==> src/rtl/keccak_arbiter_pkg.sv <==
// Shared constants for the Keccak-core arbiter: stream widths, Kyber mode codes
// and the sequencer state encoding.
package keccak_arbiter_pkg;

  localparam int unsigned KC_BW_DATA  = 64;
  localparam int unsigned KC_BW_IBLEN = 16;
  localparam int unsigned KC_BW_OBLEN = 16;

  localparam logic [1:0] MODE_SHAKE128 = 2'b00;
  localparam logic [1:0] MODE_SHAKE256 = 2'b01;
  localparam logic [1:0] MODE_SHA3_256 = 2'b10;
  localparam logic [1:0] MODE_SHA3_512 = 2'b11;

  typedef enum logic [1:0] {
    S_IDLE = 2'd0,
    S_BUSY = 2'd1,
    S_ERR  = 2'd2,
    S_DONE = 2'd3
  } arb_state_t;

endpackage

==> src/rtl/keccak_arbiter_rr_arbiter.sv <==
// Combinational round-robin picker: searches upward from ptr with wrap-around,
// returning the one-hot winner and its index.
module rr_arbiter #(
  parameter int unsigned N  = 4,
  parameter int unsigned IW = (N > 1) ? $clog2(N) : 1
) (
  input  logic [N-1:0]  req,
  input  logic [IW-1:0] ptr,
  output logic [N-1:0]  grant,
  output logic [IW-1:0] idx,
  output logic          valid
);

  int unsigned   cand;
  logic [IW-1:0] cand_idx;

  always_comb begin
    grant    = '0;
    idx      = '0;
    valid    = 1'b0;
    cand     = 0;
    cand_idx = '0;
    for (int unsigned i = 0; i < N; i++) begin
      cand = i + 32'(ptr);
      if (cand >= N) cand = cand - N;
      cand_idx = IW'(cand);
      if (!valid && req[cand_idx]) begin
        valid           = 1'b1;
        grant[cand_idx] = 1'b1;
        idx             = cand_idx;
      end
    end
  end

endmodule

==> src/rtl/keccak_arbiter.sv <==
// Shares one keccak core among NUM_REQ requesters: round-robin grant, latched
// mode/lengths per transaction, and stream steering until the core's done.
module keccak_arbiter
  import keccak_arbiter_pkg::*;
#(
  parameter int unsigned NUM_REQ  = 4,
  parameter int unsigned BW_DATA  = KC_BW_DATA,
  parameter int unsigned BW_IBLEN = KC_BW_IBLEN,
  parameter int unsigned BW_OBLEN = KC_BW_OBLEN
) (
  input  logic                         i_clk,
  input  logic                         i_rstn,
  input  logic [NUM_REQ-1:0]           i_req,
  input  logic [2*NUM_REQ-1:0]         i_req_mode,
  input  logic [BW_IBLEN*NUM_REQ-1:0]  i_req_ibytes_len,
  input  logic [BW_OBLEN*NUM_REQ-1:0]  i_req_obytes_len,
  input  logic [BW_DATA*NUM_REQ-1:0]   i_req_ibytes,
  input  logic [NUM_REQ-1:0]           i_req_ibytes_valid,
  output logic [NUM_REQ-1:0]           o_req_ibytes_ready,
  output logic [NUM_REQ-1:0]           o_req_grant,
  output logic [BW_DATA-1:0]           o_req_obytes,
  output logic [NUM_REQ-1:0]           o_req_obytes_valid,
  output logic [NUM_REQ-1:0]           o_req_done,
  output logic [NUM_REQ-1:0]           o_req_err,
  output logic [1:0]                   o_kc_mode,
  output logic [BW_IBLEN-1:0]          o_kc_ibytes_len,
  output logic [BW_OBLEN-1:0]          o_kc_obytes_len,
  output logic [BW_DATA-1:0]           o_kc_ibytes,
  output logic                         o_kc_ibytes_valid,
  input  logic                         i_kc_ibytes_ready,
  input  logic [BW_DATA-1:0]           i_kc_obytes,
  input  logic                         i_kc_obytes_valid,
  input  logic                         i_kc_obytes_done,
  output logic                         o_busy
);

  localparam int unsigned IW = (NUM_REQ > 1) ? $clog2(NUM_REQ) : 1;

  arb_state_t          state;
  logic [IW-1:0]       ptr;
  logic [IW-1:0]       gidx;
  logic [NUM_REQ-1:0]  grant;
  logic [NUM_REQ-1:0]  done;
  logic [NUM_REQ-1:0]  err;
  logic [1:0]          kc_mode;
  logic [BW_IBLEN-1:0] kc_ilen;
  logic [BW_OBLEN-1:0] kc_olen;

  logic [NUM_REQ-1:0]  win_grant;
  logic [IW-1:0]       win_idx;
  logic                win_valid;
  logic [1:0]          win_mode;
  logic [BW_IBLEN-1:0] win_ilen;
  logic [BW_OBLEN-1:0] win_olen;

  rr_arbiter #(
    .N  (NUM_REQ),
    .IW (IW)
  ) u_rr (
    .req   (i_req),
    .ptr   (ptr),
    .grant (win_grant),
    .idx   (win_idx),
    .valid (win_valid)
  );

  assign win_mode = i_req_mode[2*32'(win_idx) +: 2];
  assign win_ilen = i_req_ibytes_len[BW_IBLEN*32'(win_idx) +: BW_IBLEN];
  assign win_olen = i_req_obytes_len[BW_OBLEN*32'(win_idx) +: BW_OBLEN];

  // done/err are one-cycle pulses that coincide with S_DONE
  always_ff @(posedge i_clk or negedge i_rstn) begin
    if (!i_rstn) begin
      state   <= S_IDLE;
      ptr     <= '0;
      gidx    <= '0;
      grant   <= '0;
      done    <= '0;
      err     <= '0;
      kc_mode <= '0;
      kc_ilen <= '0;
      kc_olen <= '0;
    end else begin
      done <= '0;
      err  <= '0;
      unique case (state)
        S_IDLE: begin
          if (win_valid) begin
            gidx    <= win_idx;
            grant   <= win_grant;
            kc_mode <= win_mode;
            kc_ilen <= win_ilen;
            kc_olen <= win_olen;
            state   <= (win_ilen == '0) ? S_ERR : S_BUSY;
          end
        end
        S_BUSY: begin
          if (i_kc_obytes_done) begin
            done  <= grant;
            state <= S_DONE;
          end
        end
        S_ERR: begin
          done  <= grant;
          err   <= grant;
          state <= S_DONE;
        end
        S_DONE: begin
          grant <= '0;
          ptr   <= (gidx == IW'(NUM_REQ - 1)) ? '0 : gidx + 1'b1;
          state <= S_IDLE;
        end
        default: state <= S_IDLE;
      endcase
    end
  end

  always_comb begin
    o_kc_ibytes        = '0;
    o_kc_ibytes_valid  = 1'b0;
    o_req_ibytes_ready = '0;
    o_req_obytes_valid = '0;
    if (state == S_BUSY) begin
      o_kc_ibytes              = i_req_ibytes[BW_DATA*32'(gidx) +: BW_DATA];
      o_kc_ibytes_valid        = i_req_ibytes_valid[gidx];
      o_req_ibytes_ready[gidx] = i_kc_ibytes_ready;
      o_req_obytes_valid[gidx] = i_kc_obytes_valid;
    end
  end

  assign o_req_grant     = grant;
  assign o_req_done      = done;
  assign o_req_err       = err;
  assign o_req_obytes    = i_kc_obytes;
  assign o_kc_mode       = kc_mode;
  assign o_kc_ibytes_len = kc_ilen;
  assign o_kc_obytes_len = kc_olen;
  assign o_busy          = (state != S_IDLE);

endmodule

==> config.mk <==
export PLATFORM = ihp-sg13g2
export DESIGN_NAME = keccak_arbiter
export DESIGN_NICKNAME = d
export VERILOG_FILES = /design/src/rtl/keccak_arbiter_pkg.sv /design/src/rtl/keccak_arbiter_rr_arbiter.sv /design/src/rtl/keccak_arbiter.sv
export SDC_FILE = /design/constraint.sdc
export NUM_CORES = 1
export LEC_CHECK = 0
export BUFFER_PORTS_ARGS = -buffer_cell sg13g2_buf_2
export CAP_MARGIN = 20
export CELL_PAD_IN_SITES_DETAIL_PLACEMENT = 1
export CELL_PAD_IN_SITES_GLOBAL_PLACEMENT = 2
export CORE_MARGIN = 20
export CORE_UTILIZATION = 18
export CTS_BUF_LIST = sg13g2_buf_16
export DETAILED_ROUTE_END_ITERATION = 10
export PLACE_DENSITY_LB_ADDON = 0.1
export SETUP_SLACK_MARGIN = 0.5
export SLEW_MARGIN = 10
export SYNTH_ARGS = -nofsm -noshare
export SYNTH_HDL_FRONTEND = slang
export SYNTH_HIERARCHICAL = 1
export SYNTH_SLANG_ARGS = --single-unit
==> constraint.sdc <==
create_clock -name i_clk -period 1.5 [get_ports i_clk]
set_input_delay 0 -clock i_clk [delete_from_list [all_inputs] [get_ports i_clk]]
set_output_delay 0 -clock i_clk [all_outputs]
set_load 0.02 [all_outputs]
==> metrics.cfg, run 1 <==
[clocking]
cts_buffers=9
clock-sinks=52
cts_max_level=3
cts_root_buf=buf_16
clock_latency_ns=0.16
clock_tree.buffer_depth=2
clkTransAtPathRegs_ns=0.02
cts_tree=done
hold_buffers=0

[global_routing]
top_usage_layer=Metal3
antenna_found_initial=0
use_metal4_pct=0.0297
use_metal2_pct=15.4
grt_max_degree=9
grt_pass1_vias=6751
grt_overflow=0
grt_use_total_pct=8.31
grtUsagemetal3_pct=17.5
grt_pass1_wl_um=64500

[final_layout]
stdcell_area_um2=17900
num-fill-cells=3494
nets=1504
antenna_cells=0
postLayoutCoreUtil_pct=35.2
instances_no_fill=1040
areaGrowthSynthToFinish_pct=90.5
layout-drive-gt1-share_pct=63.1

[run_status]
violations=negative setup slack
outcome=finished with violations

[sta]
setup_viol=2
drv_slew=0
post-route-min-period_ns=1.68
post-route-period-util_pct=112
worst_slack_ns=-0.185
rsz0062_at_grt=yes
skew_ns=0.00258
relSlewSlack_pct=88.8
hold_ws_ns=0.0000164
final_hold_viol_count=0
setup-tns-final_ns=-0.364
worst_pin_slew_ns=0.280
drv_fanout=0
fmax_mhz=594

[synth]
synth_ff_type=dfrbpq_1
ys_seq_elements=52
yosys.area.top_type_share_pct=40.2
synth_area_leader_cell=mux4_1
synth.top_cells.by_area=mux4_1 40%, dfrbpq_1 27%, mux2_1 7.0%
synth_cell_type_count=25
synth_comb_area_leader=multiplexers
postSynthCellCount=447
avgSynthCellArea_um2=21.0
syn-cell-area_um2=9390
synth_xor_area_share_pct=0.155
synth_fp_nets=916
yosys.area_share.simple_pct=12.3
yosysSeqAreaShare_pct=27.1
synth_compound_area_share_pct=2.90
ys_warn_count=4
synthMuxAreaShare_pct=47.1

[power]
power.switching_mw=5.34
power.total_mw=17.3
combPwrFrac_pct=75.1
swShare_pct=30.8
p_clk_share_pct=7.6
cell_internal_pwr_mw=12.0
seq_power_share_pct=17.3
p_leak_nw=2180
pwr_density_cell_nw_per_um2=968
ir_drop_uv=24200

[worst_setup_path]
crit_path_max_fanout=7
crit_path_start_kind=flip-flop
critPathArrivalTime_ns=1.73
endpoint_kind=flip-flop
worstSetupPathType=reg2reg
critical_path_required_ns=1.55

[floorplanning]
die_area_um2=72100
start_util_pct=18.5
ios=653
die_y_um=268
num_rows=59
taps=0
core_um2=50800
die_x_um=268

[drt]
vias=5807
metal3_length_um=28000
first_pass_iters=4
metal2_length_um=19900
dr.first_iter.drc_count=138
drtAntennaViolNets=0
drt_wl_total_um=48100
wl_per_cell_um=46.2
post-route-drc-count=0
route.metal4.wl_um=123
vias_per_cell=5.58

[min_path]
hold_path_class=in2out

[run]
drv_cap=0

[placed_design]
dp_cells=975
place_congestion=0.663
io_buffers=524
hpwl_um=43200
pre_cts_ws_ns=-0.222
placed_area_um2=14200

## flip-flops by register name (all words and copies together) (netlist names)
register,count
gidx,2
o_kc_ibytes_len,16
o_kc_mode,2
o_kc_obytes_len,16
o_req_done,4
o_req_err,4
o_req_grant,4
ptr,2
state,2
## layer usage
metal / vias up / share of wire, %
Metal5: - / 0
Metal2: 2794 / 41
Metal4: 0 / 0.26
Metal1: 2975 / -
Metal3: 38 / 58
## final cells by class
| class | count | area (um^2) | share of cell area, % |
|---|---|---|---|
| inverter | 4 | 34.5 | 0.193 |
| multi-input combinational | 287 | 5970 | 33.4 |
| timing repair buffer | 681 | 8890 | 49.7 |
| sequential | 52 | 2560 | 14.3 |
| clock buffer | 9 | 408 | 2.28 |
| clock inverter | 7 | 38.1 | 0.213 |
## layout by cell type (no fill, tap or decap), types with 3 or more instances in the layout
cell | netlist | final
a21oi_1 | 5 | 4
a221oi_1 | 4 | 4
a22oi_1 | 4 | 4
and2_1 | 70 | 64
and2_2 | 0 | 6
buf_1 | 76 | 69
buf_16 | 2 | 43
buf_2 | 15 | 465
buf_4 | 9 | 4
buf_8 | 2 | 109
dfrbpq_1 | 52 | 47
dfrbpq_2 | 0 | 5
inv_1 | 4 | 10
mux2_1 | 36 | 36
mux4_1 | 99 | 99
nand2_1 | 11 | 9
nand2b_1 | 7 | 4
nand2b_2 | 0 | 3
nor2_1 | 9 | 3
nor2_2 | 0 | 6
nor2b_1 | 15 | 12
nor2b_2 | 0 | 3
nor3_2 | 0 | 4
nor4_2 | 4 | 4
o21ai_1 | 11 | 11
## worst max-delay path, stage by stage (launching register included)
cell and delay, ns:
dfrbpq_2 0.19, nand2b_1 0.08, o21ai_1 0.07, a221oi_1 0.15, buf_4 0.17, buf_1 0.10, buf_8 0.08, mux4_1 0.24
nor4_2 0.12, nand4_1 0.16, buf_2 0.12, a21o_1 0.10
## power by group through the flow
stage / clock network, mW / logic [mW] / registers (mW)
3_3_place_gp: 0 / 8.75 / 3.01
3_5_place_dp: 0 / 8.76 / 3.02
5_1_grt: 1.40 / 13.6 / 3.07
6_report: 1.32 / 13.0 / 2.99
2_1_floorplan: 0 / 5.71 / 3.18
4_1_cts: 1.35 / 12.5 / 3.01
## synth_stat cells (7+ instances only)
cell	instances
buf_1	76
mux2_1	36
dfrbpq_1	52
and2_1	70
buf_2	15
nand2_1	11
buf_4	9
o21ai_1	11
nor2_1	9
nor2b_1	15
mux4_1	99
nand2b_1	7
## repair_timing
action                                  CTS  global route
setup buffers                            34            15
endpoints found under the setup margin  117           117
gates resized for setup                 236            45
pin swaps                                40            37
## worst paths after layout
| check | from | end | slack (ns) | depth (start not counted) |
|---|---|---|---|---|
| hold reg to reg | o_kc_mode[1]$_DFFE_PN0P_ | o_kc_mode[1]$_DFFE_PN0P_ | 0.32 | 1 |
| setup reg to reg | ptr[0]$_DFFE_PN0P_ | state[0]$_DFFE_PN0P_ | -0.18 | 11 |
| hold / removal | i_kc_obytes[35] | o_req_obytes[35] | 0.00002 | 0 |
| setup / recovery | ptr[0]$_DFFE_PN0P_ | state[0]$_DFFE_PN0P_ | -0.18 | 11 |
| min in group asynchronous | i_rstn | gidx[1]$_DFFE_PN0P_ | 0.05 | 1 |
| max in group asynchronous | i_rstn | o_kc_ibytes_len[1]$_DFFE_PN0P_ | 0.92 | 3 |
## cell families (layout without fill, tap and decap cells)
kind of cell	Yosys count	in the layout
buf+inv	108	701
compound gates	26	26
mux	135	135
flops	52	52
xor+xnor	1	1
simple gates	125	125
Power figures use the tool's default switching activity.
==> run 2: changes to the inputs <==
--- a/config.mk
+++ b/config.mk
@@ -13,7 +13,7 @@
 export CORE_UTILIZATION = 18
 export CTS_BUF_LIST = sg13g2_buf_16
 export DETAILED_ROUTE_END_ITERATION = 10
-export PLACE_DENSITY_LB_ADDON = 0.1
+export PLACE_DENSITY = 0.83
 export SETUP_SLACK_MARGIN = 0.5
 export SLEW_MARGIN = 10
 export SYNTH_ARGS = -nofsm -noshare
==> run 2 against run 1 <==
  * The run still ends with negative setup slack unresolved
  * Die area unchanged
  * Setup slack got worse by 0.32 ns
  * Routed wire length increased by 7.5%
  * Worst hold slack unchanged
  * Core utilization increased by 0.52 points
  * Non-clock buffer count increased by 20
  * Global-route usage increased by 0.32 points
  * Fmax decreased by 16%
  * Count of clock-buffer cells in the layout unchanged
  * Sequential power about the same
  * Critical endpoint is now o_req_grant[0]$_DFFE_PN0P_
==> metrics.cfg, run 2 (synthesis gave the netlist of run 1 again) <==
[clocking]
cts_root_buf=buf_16
clock_latency_ns=0.16  ; about the same
hold_buffers=0  ; unchanged
clock-sinks=52  ; unchanged
cts_max_level=3  ; unchanged
clock_tree.buffer_depth=2  ; unchanged
cts_buffers=9  ; unchanged
cts_tree=done
clkTransAtPathRegs_ns=0.02  ; about the same

[drt]
dr.first_iter.drc_count=297  ; +120%
metal3_length_um=25300  ; -9.9%
metal2_length_um=25200  ; +27%
vias_per_cell=5.82  ; +4.2%
drt_wl_total_um=51700  ; +7.5%
drtAntennaViolNets=0  ; unchanged
post-route-drc-count=0  ; unchanged
wl_per_cell_um=48.8  ; +5.5%
vias=6165  ; +6.2%
top_layer=Metal5
route.metal4.wl_um=1210  ; +880%
first_pass_iters=4  ; unchanged

[sta]
relSlewSlack_pct=90.8  ; +2.0 points
final_hold_viol_count=0  ; unchanged
setup-tns-final_ns=-3.54  ; -3.17 ns
post-route-min-period_ns=2.01  ; +0.321 ns
skew_ns=0.00250  ; -0.0000813 ns
post-route-period-util_pct=134  ; +21 points
setup_viol=19  ; +17
drv_fanout=0  ; unchanged
worst_pin_slew_ns=0.230  ; -0.0502 ns
hold_ws_ns=0.0000164  ; unchanged
rsz0062_at_grt=yes
worst_slack_ns=-0.505  ; -0.321 ns
drv_slew=0  ; unchanged
fmax_mhz=499  ; -16%

[floorplanning]
start_util_pct=18.5  ; unchanged
die_area_um2=72100  ; unchanged
ios=653  ; unchanged
die_x_um=268  ; unchanged
core_um2=50800  ; unchanged
die_y_um=268  ; unchanged
num_rows=59  ; unchanged
taps=0  ; unchanged

[final_layout]
antenna_cells=0  ; unchanged
final_cell_mix=480 x buf_2, 103 x buf_8, 99 x mux4_1, 73 x buf_1, 58 x and2_1
final_common_cell=buf_2
areaGrowthSynthToFinish_pct=93.3
layout-drive-gt1-share_pct=63.6  ; +0.51 points
nets=1524  ; +1.3%

[worst_setup_path]
endpoint_kind=flip-flop
worstSetupPathType=reg2reg
critical_path_required_ns=1.54  ; about the same
crit_path_max_fanout=3  ; -4
critPathArrivalTime_ns=2.05  ; +0.32 ns
crit_path_start_kind=flip-flop

[run_status]
violations=negative setup slack
outcome=finished with violations

[global_routing]
grt_max_degree=9  ; unchanged
grt_pass1_vias=6841  ; +1.3%
antenna_found_initial=0  ; unchanged
grt_pass1_wl_um=66500  ; +3.2%
grt_use_total_pct=8.62  ; +0.32 points
grt_overflow=0  ; unchanged

[placed_design]
io_buffers=524  ; unchanged
place_congestion=0.662  ; -0.24%
hpwl_um=42700  ; -1.3%

[power]
ir_drop_uv=11400  ; -53%
pwr_density_cell_nw_per_um2=971  ; +0.32%
p_leak_nw=2160  ; -0.86%

[min_path]
hold_path_class=in2out

[run]
drv_cap=0  ; unchanged

run 2: cell types whose count changed in the layout (fill, tap and decap cells not counted), sizes merged:
cell and delta:
buf +20
run 2: repair_timing:
action	in CTS	in global routing
gates resized for setup	185	71
endpoints found under the setup margin	118	114
pin swaps	16	22
setup buffers	50	15
run 2: worst paths after layout:
check | from | endpoint | slack (ns) | cells after the start
max | ptr[0]$_DFFE_PN0P_ | o_req_grant[0]$_DFFE_PN0P_ | -0.51 | 22
min | i_kc_obytes[56] | o_req_obytes[56] | 0.00002 | 0
max reg2reg | ptr[0]$_DFFE_PN0P_ | o_req_grant[0]$_DFFE_PN0P_ | -0.51 | 22
min reg2reg | o_kc_obytes_len[13]$_DFFE_PN0P_ | o_kc_obytes_len[13]$_DFFE_PN0P_ | 0.31 | 1
max in group asynchronous | i_rstn | o_req_err[2]$_DFF_PN0_ | 1.00 | 3
min in group asynchronous | i_rstn | o_kc_obytes_len[2]$_DFFE_PN0P_ | 0.21 | 2
run 2: worst max-delay path: stages (launching register included):
cell	delay, ns
dfrbpq_2	0.19
nand2b_2	0.11
buf_1	0.08
buf_2	0.08
buf_1	0.06
buf_1	0.06
buf_1	0.06
buf_1	0.07
buf_2	0.08
buf_2	0.07
buf_1	0.07
buf_1	0.07
buf_1	0.07
buf_1	0.07
buf_1	0.07
buf_1	0.07
buf_2	0.07
buf_2	0.07
a221oi_1	0.16
nor2_1	0.07
nor2b_1	0.08
a22oi_1	0.08
o21ai_1	0.08
run 2: area by class of cell:
cell class / count / area, um^2
fillers: 3469 / 32700
multi-input cells: 287 / 5970
clock inverters: 7 / 38.1
inverters: 4 / 23.6
repair buffers: 701 / 9170
clock buffers: 9 / 408
flip-flops and latches: 52 / 2550
run 2: where the power goes:
group          switching (mW)  internal, mW
combinational            4.83          8.50
sequential              0.272          2.72
clock                   0.418         0.886
run 2: through the flow:
step	instances	worst slack, ns	util [%]	instance area [um^2]	total power, mW
after floorplan	447	-0.0367	-	9550	8.89
after global placement	979	-0.159	28.2	14300	11.7
after detailed placement	979	-0.272	28.2	14300	11.8
after CTS	1045	-0.278	34.2	17400	16.6
after global routing	1060	-0.612	35.7	18200	18.3
final	1060	-0.505	35.7	18200	17.6
run 2: layer usage:
layer | up-vias | track usage [%]
Metal4 | 2 | 0.101
Metal3 | 132 | 15.6
Metal5 | - | 0
Metal1 | 3006 | -
Metal2 | 3025 | 19.2
==> run 3: changes to the inputs <==
--- a/config.mk
+++ b/config.mk
@@ -10,10 +10,10 @@
 export CELL_PAD_IN_SITES_DETAIL_PLACEMENT = 1
 export CELL_PAD_IN_SITES_GLOBAL_PLACEMENT = 2
 export CORE_MARGIN = 20
-export CORE_UTILIZATION = 18
+export CORE_UTILIZATION = 20
 export CTS_BUF_LIST = sg13g2_buf_16
 export DETAILED_ROUTE_END_ITERATION = 10
-export PLACE_DENSITY = 0.83
+export PLACE_DENSITY_LB_ADDON = 0.1
 export SETUP_SLACK_MARGIN = 0.5
 export SLEW_MARGIN = 10
 export SYNTH_ARGS = -nofsm -noshare
==> constraint.sdc (replaced) <==
create_clock -name i_clk -period 2.2 [get_ports i_clk]
set_input_delay 0 -clock i_clk [delete_from_list [all_inputs] [get_ports i_clk]]
set_output_delay 0 -clock i_clk [all_outputs]
set_load 0.02 [all_outputs]
==> run 3 against run 2 <==
  * Combinational power down 57%
  * First-iteration DRC count fell by 54%
  * Sequential power down 32%
  * Largest power group unchanged
  * Via count down 11%
  * Register-to-register slack better by 1.1 ns
  * Critical path type unchanged
  * The flow now finishes without violations
  * Worst hold slack did not move
  * Sequential share of layout area is 3.7 points higher
==> metrics.cfg, run 3 (synthesis gave the netlist of run 1 again) <==
[worst_setup_path]
crit_path_max_fanout=5  ; +2
worst_r2r_path_depth=10  ; -55%
r2r_setup_slack_ns=0.55  ; +1.05 ns
critPathArrivalTime_ns=1.70  ; -0.35 ns
critical_path_required_ns=2.25  ; +0.71 ns
crit_path_start=ptr[0]$_DFFE_PN0P_
r2r_start=ptr[0]$_DFFE_PN0P_
crit_path_start_kind=flip-flop
crit_end=state[0]$_DFFE_PN0P_
r2r_end=state[0]$_DFFE_PN0P_
worstSetupPathType=reg2reg
endpoint_kind=flip-flop

[clocking]
hold_buffers=0  ; unchanged
clkTransAtPathRegs_ns=0.02  ; about the same
clock_tree.buffer_depth=2  ; unchanged
cts_tree=done
cts_max_level=3  ; unchanged
clock-sinks=52  ; unchanged
clock_latency_ns=0.16  ; about the same
cts_buffers=9  ; unchanged
cts_root_buf=buf_16

[power]
swShare_pct=35.7  ; +4.4 points
p_clk_share_pct=10.2  ; +2.8 points
power.switching_mw=3.10  ; -44%
ir_drop_uv=4800  ; -58%
power.total_mw=8.67  ; -51%
p_leak_nw=1990  ; -8.1%
pwr_density_cell_nw_per_um2=603  ; -38%
cell_internal_pwr_mw=5.57  ; -54%
seq_power_share_pct=23.5  ; +6.5 points
combPwrFrac_pct=66.3  ; -9.3 points

[floorplanning]
die_area_um2=65900  ; -8.5%
ios=653  ; unchanged
core_um2=45800  ; -9.9%
start_util_pct=20.5  ; +2.0 points
die_x_um=257  ; -4.4%
num_rows=56  ; -5.1%
die_y_um=257  ; -4.4%
taps=0  ; unchanged

[global_routing]
grt_pass1_vias=6604  ; -3.5%
grt_max_degree=9  ; unchanged
grt_overflow=0  ; unchanged
antenna_found_initial=0  ; unchanged
grt_use_total_pct=8.61  ; -0.016 points
grt_pass1_wl_um=60700  ; -8.7%

[min_path]
whs_path_depth=0  ; unchanged
hold_path_class=in2out

[final_layout]
final_cell_mix=537 x buf_2, 99 x mux4_1, 70 x and2_1, 62 x buf_1, 50 x dfrbpq_1
areaGrowthSynthToFinish_pct=53.0
num-fill-cells=3316  ; -4.4%
nets=1429  ; -6.2%
ff_latch_area_um2=2550  ; -0.14%
multi_input_area_um2=5870  ; -1.6%
layout-drive-gt1-share_pct=58.2  ; -5.4 points
stdcell_area_um2=14400  ; -21%
antenna_cells=0  ; unchanged
postLayoutCoreUtil_pct=31.4  ; -4.3 points
final_common_cell=buf_2

[drt]
vias_per_cell=5.73  ; -1.5%
metal2_length_um=18300  ; -27%
drt_wl_total_um=45700  ; -12%
metal3_length_um=27300  ; +7.9%
dr.first_iter.drc_count=137  ; -54%
wl_per_cell_um=47.5  ; -2.7%
vias=5509  ; -11%
drtAntennaViolNets=0  ; unchanged
post-route-drc-count=0  ; unchanged
top_layer=Metal4
route.metal4.wl_um=117  ; -90%
first_pass_iters=4  ; unchanged

[sta]
skew_ns=0.00261  ; +0.000116 ns
drv_fanout=0  ; unchanged
worst_pin_slew_ns=0.481  ; +0.251 ns
relSlewSlack_pct=80.8  ; -10 points
setup_viol=0  ; -19
final_hold_viol_count=0  ; unchanged
fmax_mhz=605  ; +21%
hold_ws_ns=0.0000164  ; unchanged
drv_slew=0  ; unchanged
post-route-min-period_ns=1.65  ; -0.352 ns
post-route-period-util_pct=75.2  ; -59 points
setup-tns-final_ns=0  ; +3.54 ns
rsz0062_at_grt=yes

[run_status]
outcome=finished clean

[placed_design]
placed_area_um2=13700  ; -4.1%
io_buffers=524  ; unchanged
place_congestion=0.659  ; -0.39%
hpwl_um=41900  ; -1.9%

[run]
drv_cap=0  ; unchanged

run 3: changes by cell type in the layout (fill, tap and decap cells not counted), moves of 3 or more:
cell,delta
and2_2,-12
nor2_1,+5
and2_1,+12
nor3_1,+4
buf_8,-98
buf_16,-38
nor3_2,-4
nand2_1,+3
buf_1,-11
nor2_2,-5
buf_2,+57
buf_4,-5
nand2_2,-3
run 3: how the worst min path moves through the flow:
stage | startpoint | endpoint | slack [ns]
after floorplan | i_kc_obytes[0] | o_req_obytes[0] | 0.09
after CTS | i_kc_obytes[12] | o_req_obytes[12] | 0.00008
after global routing | i_kc_obytes[63] | o_req_obytes[63] | 0.0002
after global placement | i_kc_obytes[12] | o_req_obytes[12] | 0.00008
after detailed placement | i_kc_obytes[12] | o_req_obytes[12] | 0.00008
final | i_kc_obytes[12] | o_req_obytes[12] | 0.00002
run 3: what timing repair did:
item | CTS | global route
setup buffers | 12 | 4
endpoints found under the setup margin | 17 | 10
pin swaps | 4 | 4
gates resized for setup | 8 | 2
run 3: power by group through the flow:
stage / combinational (mW) / clock [mW] / sequential, mW
detailed placement: 5.71 / 0 / 2.05
CTS: 5.78 / 0.906 / 2.05
global route: 6.11 / 0.939 / 2.09
finish: 5.75 / 0.884 / 2.04
floorplan: 3.79 / 0 / 2.16
global placement: 5.70 / 0 / 2.06
run 3: routing by layer:
metal | GRT usage [%] | vias up
Metal1 | - | 2814
Metal2 | 15.5 | 2662
Metal3 | 18.4 | 33
Metal4 | 0.0132 | 0
Metal5 | 0 | -
run 3: critical path, stage by stage (launching register included):
cell and delay [ns]:
dfrbpq_2 0.20, nand2b_1 0.09, o21ai_1 0.06, a221oi_1 0.19, buf_8 0.14, buf_8 0.09, mux4_1 0.25, nor4_2 0.18
nand4_1 0.14, buf_2 0.11, a21o_1 0.10
run 3: area by class of cell:
| cell class | count | share of cell area, % |
|---|---|---|
| sequential | 52 | 17.7 |
| multi-input combinational | 287 | 40.9 |
| clock inverter | 4 | 0.151 |
| timing repair buffer | 606 | 38.3 |
| clock buffer | 9 | 2.84 |
| inverter | 4 | 0.151 |
run 3: metrics by stage:
step,cells,setup WS (ns)
after floorplan,447,0.643
after global placement,933,0.338
after detailed placement,933,0.288
after CTS,958,0.500
after global routing,962,0.407
final,962,0.546
